`src/rtl/md_pkg.sv`:
```
// Shared types for the iterative multiply/divide unit: FSM state encoding and
// Booth recode selects.
package md_pkg;

    localparam int unsigned DefaultWidth = 32;

    typedef enum logic [1:0] {
        StIdle = 2'b00,
        StMult = 2'b01,
        StDiv  = 2'b10,
        StDone = 2'b11
    } md_state_e;

    typedef enum logic [2:0] {
        BoothZero   = 3'd0,
        BoothPlus1  = 3'd1,
        BoothPlus2  = 3'd2,
        BoothMinus1 = 3'd3,
        BoothMinus2 = 3'd4
    } booth_sel_e;

endpackage

```
`src/rtl/md_booth_encoder.sv`:
```
// Radix-4 Booth recoder: maps a 3-bit multiplier window {b[2i+1], b[2i], b[2i-1]}
// to a partial-product select and a negate flag.
module md_booth_encoder
    import md_pkg::*;
(
    input  logic [2:0] window_i,
    output booth_sel_e sel_o,
    output logic       neg_o
);

    always_comb begin
        sel_o = BoothZero;
        neg_o = 1'b0;
        case (window_i)
            3'b001, 3'b010: sel_o = BoothPlus1;
            3'b011:         sel_o = BoothPlus2;
            3'b100: begin
                sel_o = BoothMinus2;
                neg_o = 1'b1;
            end
            3'b101, 3'b110: begin
                sel_o = BoothMinus1;
                neg_o = 1'b1;
            end
            default:        sel_o = BoothZero;
        endcase
    end

endmodule

```
`src/rtl/iter_multdiv.sv`:
```
// Iterative signed multiply (radix-4 Booth, WIDTH/2 steps) and divide
// (non-restoring on magnitudes, WIDTH steps) with registered outputs.
module iter_multdiv
    import md_pkg::*;
#(
    parameter int unsigned WIDTH = DefaultWidth  // must be even and >= 4
) (
    input  logic             clock,
    input  logic             reset,
    input  logic [WIDTH-1:0] data_operandA,
    input  logic [WIDTH-1:0] data_operandB,
    input  logic             ctrl_MULT,
    input  logic             ctrl_DIV,
    output logic [WIDTH-1:0] data_result,
    output logic             data_exception,
    output logic             data_resultRDY
);

    localparam int unsigned MULT_STEPS = WIDTH / 2;
    localparam int unsigned DIV_STEPS  = WIDTH;
    localparam int unsigned CNT_W      = $clog2(DIV_STEPS);
    localparam int unsigned ACC_W      = 2 * WIDTH + 3;
    localparam int unsigned REM_W      = WIDTH + 2;
    localparam logic [CNT_W-1:0] LastMult = CNT_W'(MULT_STEPS - 1);
    localparam logic [CNT_W-1:0] LastDiv  = CNT_W'(DIV_STEPS - 1);

    md_state_e        state_q;
    logic [CNT_W-1:0] cnt_q;
    // Booth accumulator {hi[WIDTH+1:0], multiplier[WIDTH-1:0], appended 0};
    // product bits shift in from the top as multiplier bits are consumed.
    logic [ACC_W-1:0] acc_q;
    logic [WIDTH-1:0] m_q;
    logic [REM_W-1:0] rem_q;
    logic [WIDTH-1:0] quo_q;
    logic [WIDTH-1:0] den_q;
    logic             sign_q;
    logic             div_zero_q;
    logic             div_ovf_q;
    logic [WIDTH-1:0] res_q;
    logic             exc_q;
    logic             rdy_q;

    booth_sel_e booth_sel;
    logic       booth_neg;

    md_booth_encoder u_booth_encoder (
        .window_i (acc_q[2:0]),
        .sel_o    (booth_sel),
        .neg_o    (booth_neg)
    );

    logic [WIDTH+1:0] m_ext;
    logic [WIDTH+1:0] pp_mag;
    logic [WIDTH+1:0] pp;
    logic [WIDTH+1:0] hi_sum;
    logic [ACC_W-1:0] acc_step;
    logic             mul_ovf;

    always_comb begin
        m_ext = {{2{m_q[WIDTH-1]}}, m_q};
        case (booth_sel)
            BoothPlus1, BoothMinus1: pp_mag = m_ext;
            BoothPlus2, BoothMinus2: pp_mag = m_ext << 1;
            default:                 pp_mag = '0;
        endcase
        pp       = booth_neg ? -pp_mag : pp_mag;
        hi_sum   = acc_q[ACC_W-1:WIDTH+1] + pp;
        acc_step = {{2{hi_sum[WIDTH+1]}}, hi_sum, acc_q[WIDTH:2]};
        // Product sits in acc_step[2W:1]; overflow if the high half is not a sign copy.
        mul_ovf  = acc_step[2*WIDTH:WIDTH+1] != {WIDTH{acc_step[WIDTH]}};
    end

    logic [REM_W-1:0] rem_shift;
    logic [REM_W-1:0] rem_step;
    logic [WIDTH-1:0] quo_step;
    logic [WIDTH-1:0] quo_signed;
    logic [WIDTH-1:0] div_res;
    logic             div_exc;
    logic [WIDTH-1:0] a_mag;
    logic [WIDTH-1:0] b_mag;

    always_comb begin
        rem_shift  = {rem_q[WIDTH:0], quo_q[WIDTH-1]};
        rem_step   = rem_q[REM_W-1] ? rem_shift + {2'b00, den_q}
                                    : rem_shift - {2'b00, den_q};
        quo_step   = {quo_q[WIDTH-2:0], ~rem_step[REM_W-1]};
        quo_signed = sign_q ? -quo_step : quo_step;
        div_res    = div_zero_q ? '0 : quo_signed;
        div_exc    = div_zero_q | div_ovf_q;
        // -MIN_INT wraps to MIN_INT, which is the correct unsigned magnitude.
        a_mag      = data_operandA[WIDTH-1] ? -data_operandA : data_operandA;
        b_mag      = data_operandB[WIDTH-1] ? -data_operandB : data_operandB;
    end

    always_ff @(posedge clock or negedge reset) begin
        if (!reset) begin
            state_q    <= StIdle;
            cnt_q      <= '0;
            acc_q      <= '0;
            m_q        <= '0;
            rem_q      <= '0;
            quo_q      <= '0;
            den_q      <= '0;
            sign_q     <= 1'b0;
            div_zero_q <= 1'b0;
            div_ovf_q  <= 1'b0;
            res_q      <= '0;
            exc_q      <= 1'b0;
            rdy_q      <= 1'b0;
        end else begin
            rdy_q <= 1'b0;
            if (ctrl_MULT) begin
                state_q <= StMult;
                cnt_q   <= '0;
                m_q     <= data_operandA;
                acc_q   <= {{(WIDTH + 2){1'b0}}, data_operandB, 1'b0};
            end else if (ctrl_DIV) begin
                state_q    <= StDiv;
                cnt_q      <= '0;
                rem_q      <= '0;
                quo_q      <= a_mag;
                den_q      <= b_mag;
                sign_q     <= data_operandA[WIDTH-1] ^ data_operandB[WIDTH-1];
                div_zero_q <= data_operandB == '0;
                div_ovf_q  <= (data_operandA == {1'b1, {(WIDTH - 1){1'b0}}}) &&
                              (data_operandB == {WIDTH{1'b1}});
            end else begin
                case (state_q)
                    StMult: begin
                        acc_q <= acc_step;
                        cnt_q <= cnt_q + 1'b1;
                        if (cnt_q == LastMult) begin
                            state_q <= StDone;
                            res_q   <= acc_step[WIDTH:1];
                            exc_q   <= mul_ovf;
                            rdy_q   <= 1'b1;
                        end
                    end
                    StDiv: begin
                        rem_q <= rem_step;
                        quo_q <= quo_step;
                        cnt_q <= cnt_q + 1'b1;
                        if (cnt_q == LastDiv) begin
                            state_q <= StDone;
                            res_q   <= div_res;
                            exc_q   <= div_exc;
                            rdy_q   <= 1'b1;
                        end
                    end
                    StDone:  state_q <= StIdle;
                    default: state_q <= StIdle;
                endcase
            end
        end
    end

    assign data_result    = res_q;
    assign data_exception = exc_q;
    assign data_resultRDY = rdy_q;

endmodule

```
`config.mk`:
```
export PLATFORM = asap7
export DESIGN_NAME = iter_multdiv
export DESIGN_NICKNAME = d
export VERILOG_FILES = /design/src/rtl/md_pkg.sv /design/src/rtl/md_booth_encoder.sv /design/src/rtl/iter_multdiv.sv
export SDC_FILE = /design/constraint.sdc
export NUM_CORES = 1
export LEC_CHECK = 0
export BUFFER_PORTS_ARGS = -buffer_cell BUFx3_ASAP7_75t_R
export CORE_MARGIN = 2
export CORE_UTILIZATION = 30
export CORNER = TC
export CTS_CLUSTER_SIZE = 12
export DETAILED_ROUTE_END_ITERATION = 7
export PLACE_DENSITY_LB_ADDON = 0.3
export SYNTH_ARGS = -nofsm -noshare
export SYNTH_HDL_FRONTEND = slang
export SYNTH_SLANG_ARGS = --single-unit
```
`constraint.sdc`:
```
# times in ps, capacitances in fF
create_clock -name clock -period 1890 [get_ports clock]
set_input_delay 283.5 -clock clock [delete_from_list [all_inputs] [get_ports clock]]
set_output_delay 283.5 -clock clock [all_outputs]
set_load 1 [all_outputs]
```
# After elaboration in Yosys (flattened, before gate mapping)
# Index checks and enable logic that the tools add are counted.
# word_totals
out_inout_bits	34
reg_bits	241
elab_cells	100
# op_classes
bitwise	5
reduce_logical	17
n_eq_ne	22
addsub	8
muxes	35
# ops
cell	n
32-bit two-way mux	8
67-bit two-way mux	3
34-bit two-way mux	4
32-bit negator	3
34-bit case mux with 2 select lines	1
32-bit == test, second input constant	2
32-bit case mux with 2 select lines	1
34-bit by 32-bit adder with 34-bit output	1
34-bit adder	1
34-bit negator	1
34-bit by 32-bit subtractor with 34-bit output	1
32-bit logical NOT	1
32-bit inequality test	1
5-bit two-way mux	3
3-bit by 2-bit == test with 1-bit output, second input constant	4
3-bit == test, second input constant	4
3-bit case mux with 4 select lines	1
2-bit OR reduction	5
2-bit two-way mux	4
4-bit inequality test, second input constant	2
2-bit AND reduction	4
1-bit two-way mux	7
3-bit by 1-bit == test with 1-bit output, second input constant	2
2-bit inequality test, second input constant	3
other kinds (15)	20

# Logic depth before layout (Yosys ltp)
# logic_depth
word_depth	12
depth_mapped	21
mapped_depth_nobuf	18

# Modules after synthesis
# Synthesis repeated with hierarchy kept, for this count alone.
# hier_totals
hier_cells	2368
hier_area_um2	316.750
# modules_own_cells
module	seq_area_each_um2	cells_per_inst	n_inst	area_each_um2
iter_multdiv	90.600	2360	1	315.949
md_booth_encoder	0.000	8	1	0.802

# Worst setup path before layout
# OpenSTA, ideal clock, no wires.
# synth_timing
path_type	input to register
start	input data_operandB[0]
end	register den_q[30]
setup_ps	18.8
setup_slack_ps	1003.3
arrival_ps	867.9
required_time_ps	1871.2
cell_stages	17
n_path_buf	0
path_cell_list	OR3x1 OR3x1 OR2x2 OR4x1 OR3x1 OR3x1 OR2x2 OR3x1 OR2x2 OR3x1 OR3x1 OR3x1 OR3x1 OR3x1 OA21x2 XOR2x2 OA21x2
# synth_between
elab_chain_cells	2
# synth_rtl
element	line	text
start, declared	iter_multdiv.sv:11	input logic [WIDTH-1:0] data_operandB,
32-bit negator	iter_multdiv.sv:92	b_mag = data_operandB[WIDTH-1] ? -data_operandB : data_operandB;
32-bit two-way mux	iter_multdiv.sv:92	
end signal, assigned	iter_multdiv.sv:122	den_q <= b_mag;
end, declared	iter_multdiv.sv:35	logic [WIDTH-1:0] den_q;
# Every way passes these cells.
# A chain may end at the register's enable or synchronous reset.

# Worst setup path in the final report
# layout_timing
start	register acc_q[1]
end	register exc_q (netlist: data_exception)
# layout_between
elab_chain_cells	12
# layout_rtl
element	line	text
start, declared	iter_multdiv.sv:31	logic [ACC_W-1:0] acc_q;
start signal, assigned	iter_multdiv.sv:116	acc_q <= {{(WIDTH + 2){1'b0}}, data_operandB, 1'b0};
start signal, assigned	iter_multdiv.sv:130	acc_q <= acc_step;
3-bit == test, or another cell as far along	md_booth_encoder.sv:14	case (window_i)
2-bit OR reduction	md_booth_encoder.sv:14	
3-bit case mux with 4 select lines	md_booth_encoder.sv:14	
3-bit by 2-bit == test with 1-bit output, or another cell as far along	iter_multdiv.sv:61	case (booth_sel)
2-bit OR reduction	iter_multdiv.sv:61	
34-bit case mux with 2 select lines	iter_multdiv.sv:61	
34-bit negator	iter_multdiv.sv:66	pp = booth_neg ? -pp_mag : pp_mag;
34-bit two-way mux *	iter_multdiv.sv:66	
34-bit adder *	iter_multdiv.sv:67	hi_sum = acc_q[ACC_W-1:WIDTH+1] + pp;
32-bit inequality test *	iter_multdiv.sv:70	mul_ovf = acc_step[2*WIDTH:WIDTH+1] != {WIDTH{acc_step[WIDTH]}};
1-bit two-way mux *	iter_multdiv.sv:132	if (cnt_q == LastMult) begin
1-bit case mux with 2 select lines *	iter_multdiv.sv:128	case (state_q)
end signal, assigned	iter_multdiv.sv:135	exc_q <= mul_ovf;
end signal, assigned	iter_multdiv.sv:146	exc_q <= div_exc;
end, declared	iter_multdiv.sv:40	logic exc_q;
# Every way passes the cells marked *; elsewhere a longest branch is shown, timed or not. The select of a mux whose other input is x is not followed.

==> flow_summary.yaml <==
sta:
  final_worst_clock_skew_ps: 10.32
  final_critical_path_setup_slack_ps: 1002
  finalSetupTns_ps: 0
  hold_viol_final: 0
  rsz0062_at_grt: "no"
  report.final.slew_viol_count: 0
  min_cycle_time_layout_ps: 888.0
  finalCritPeriodShare_pct: 46.98
  tightest_slew_ps: 243.2
  setup-violations-final: 0
  slew_headroom_pct: 23.99
  clock.fmax_mhz: 1126
worst_setup_path:
  crit_path_max_incr_delay_ps: 103
  timing.critical_path.from_type: "register"
  setup.reg_to_reg.worst_slack_ps: 1002
  slowest_stage: "DFFASRHQNx1_ASAP7_75t_R"
  crit_chain: "XNOR2x2, OR3x1, AO33x2, OR4x1, OR5x1, AND4x1, OR5x1, OR5x1, OAI22x1, AO221x1, AO21x1, AO221x1, XNOR2x2, NOR2x1, AND5x1, AO32x1, AOI21x1"
  path_class: "reg2reg"
  cp_common_cell: "OR5x1_ASAP7_75t_R"
  crit_arrival_ps: 973
  endpoint_required_time_on_the_critical_path_ps: 1975
  timing.critical_path.fanout_max: 40
  crit_end_element: "register"
logic_synthesis:
  avgSynthCellArea_um2: 0.1315
  mappedNetlistArea_um2: 315.4
  synth-warning-count: 1
  postSynthRegisterBits: 239
  synth_flop_cell: "DFFASRHQNx1_ASAP7_75t_R"
  ys_async_sr_fraction_pct: 100.0
  ys_types: 48
  postSynthCellCount: 2399
  seq_area_frac_synth_pct: 28.73
status:
  status: "finished, final reports clean"
clocking:
  cts_hold_buf: 0
  clock_tree.buffer_depth: 3
  cts.htree.levels: 1
  cts-resized-gates: 0
  cts-root-buf: "BUFx8_ASAP7_75t_R"
  cts.clk_slew.worst_paths_ps: 14
  cts-buffers-inserted: 23
  clock_sink_count: 239
  cts_tree: "built"
  post-cts-setup-buffers: 0
  clk_latency_ps: 98
worst_hold_path:
  hold_class: "reg2reg"
finish:
  layout.cells.most_common_list: "DFFASRHQNx1_ASAP7_75t_R, TIEHIx1_ASAP7_75t_R, INVx1_ASAP7_75t_R"
  nFillCells: 5043
  area.growth.synth_to_final_pct: 8.418
  layout.nets: 2710
  n_antenna_cell: 0
  layout_cell_share_with_drive_strength_beyond_1_pct: 33.98
floorplan:
  core_area_um2: 1039
  die_area_um2: 1327
  placement_rows: 119
  pin_count: 102
  initial_utilization_pct: 30.35
  chipHeight_um: 36.42
  floorplan.die.width_um: 36.42
drt:
  dr_wl_cell_um: 2.889
  routed_via_density: 8.210
  route.vias.total: 24120
  drtIter0Drc: 671
  drc: 0
  route.antenna.remaining_nets: 0
  routed_wirelength_um: 8489
  firstDrtPassIters: 4
power:
  ir_worst_vdd_mv: 0.7417
  report.power.total_mw: 0.5934
  power-per-cell-area_nw_per_um2: 1736
  leakage_power_nw: 249.5
placement:
  gp_routability_congestion: 0.5833
  detailedPlace.worstSlack_ps: 944.4
  number_of_input_and_output_port_buffers_inserted: 101
  hpwlAfterDp_um: 6396
global_routing:
  first_global_vias: 20430
  pin_count_of_the_biggest_net_entering_global_routing: 118
  first_pass_grt_wire_length_um: 12360
  grt_overflow_total: 0
  total_global_routing_track_utilization_pct: 7.362
run:
  cap_violations: 0
==> logic make-up after synthesis <==
| family | synth area share [%] |
|---|---|
| AO/OA/AOI/OAI | 26.28 |
| XOR/XNOR | 12.78 |
| adder cells (fa/ha/maj) | 1.835 |
| buffers and inverters | 6.222 |
| flip-flops | 28.73 |
| other | 0.01387 |
| AND/OR/NAND/NOR | 24.14 |
==> state kept, by name, indices dropped and copies added (netlist names) <==
| signal | cells |
|---|---|
| quo_q | 32 |
| data_resultRDY | 1 |
| cnt_q | 5 |
| state_q | 2 |
| data_result | 32 |
| data_exception | 1 |
| m_q | 32 |
| acc_q | 65 |
| div_ovf_q | 1 |
| div_zero_q | 1 |
| sign_q | 1 |
| den_q | 32 |
| rem_q | 34 |
==> final timing paths <==
check                      depth (start not counted)        endpoint       from
min in group asynchronous                          1         m_q[26]      reset
max reg2reg                                       17  data_exception   acc_q[1]
max in group asynchronous                          2        acc_q[7]      reset
min reg2reg                                        1       acc_q[53]  acc_q[53]
max                                               17  data_exception   acc_q[1]
min                                                1       acc_q[53]  acc_q[53]
==> synth_stat cells (7+ instances only) <==
cell,instances,share of area (%)
DFFASRHQNx1_ASAP7_75t_R,239,29
INVx1_ASAP7_75t_R,204,2.8
AO21x1_ASAP7_75t_R,181,5.0
XNOR2x2_ASAP7_75t_R,175,8.9
OA21x2_ASAP7_75t_R,157,5.1
OR3x1_ASAP7_75t_R,147,4.1
AND2x2_ASAP7_75t_R,145,4.0
BUFx2_ASAP7_75t_R,136,3.1
NAND2x1_ASAP7_75t_R,128,3.6
AND3x1_ASAP7_75t_R,99,2.7
XOR2x2_ASAP7_75t_R,73,3.7
OAI21x1_ASAP7_75t_R,72,2.7
NOR2x1_ASAP7_75t_R,71,2.0
AO221x1_ASAP7_75t_R,62,2.9
AND4x1_ASAP7_75t_R,61,2.0
OR2x2_ASAP7_75t_R,56,1.6
OAI22x1_ASAP7_75t_R,48,2.2
OA211x2_ASAP7_75t_R,45,1.7
MAJx2_ASAP7_75t_R,41,1.7
AOI21x1_ASAP7_75t_R,34,1.3
OR4x1_ASAP7_75t_R,32,1.0
AND5x1_ASAP7_75t_R,27,1.0
AO32x1_ASAP7_75t_R,23,0.85
OR5x1_ASAP7_75t_R,18,0.67
OA22x2_ASAP7_75t_R,17,0.79
NOR3x1_ASAP7_75t_R,16,0.81
OA31x2_ASAP7_75t_R,14,0.97
NAND3x1_ASAP7_75t_R,13,0.66
AO22x1_ASAP7_75t_R,12,0.50
AO31x2_ASAP7_75t_R,9,0.67
AO211x2_ASAP7_75t_R,7,0.52
==> power breakdown <==
| group | switching, mW | internal, mW | leakage, nW |
|---|---|---|---|
| Combinational | 0.147 | 0.143 | 198 |
| Sequential | 0.0270 | 0.134 | 40.0 |
| Clock | 0.0628 | 0.0792 | 11.4 |
==> worst max-delay path: cells and delay by family (launching register included) <==
family                    cells  cell delay [ps]
AOI/OAI and AO/OA             7              219
and+or+nand+nor               8              391
xor gates and xnor gates      2              143
DFF                           1              103
==> per-layer routing <==
metal  wire length [µm]  up-vias  track usage (%)
M1                    -     8786                -
M2                 3645    14020            19.01
M3                 3866     1214            13.94
M4                  781      104            1.758
M5                  196        0            1.248
M6                    0        0                0
M7                    0        -                0
==> final cells by class <==
class	instances	area [µm²]	area share, %
Multi-Input combinational cell	1812	205.1	59.99
Sequential cell	239	90.60	26.50
Timing Repair Buffer	121	10.70	3.130
Tie cell	239	10.45	3.057
Inverter	204	8.923	2.609
Tap cell	298	8.690	2.541
Clock buffer	24	7.013	2.051
Clock inverter	1	0.4374	0.1279
==> per-stage QoR <==
stage	std cells	instance area [µm²]	hold slack (ps)	util, %
floorplan	2637	325.8	55.22	-
global placement	2913	334.5	57.20	32.19
detailed placement	2913	334.5	57.85	32.19
CTS	2938	341.9	57.54	32.90
global route	2938	341.9	59.14	32.90
finish	2938	341.9	57.94	32.90
No activity file was read; power rests on OpenSTA's default activity.
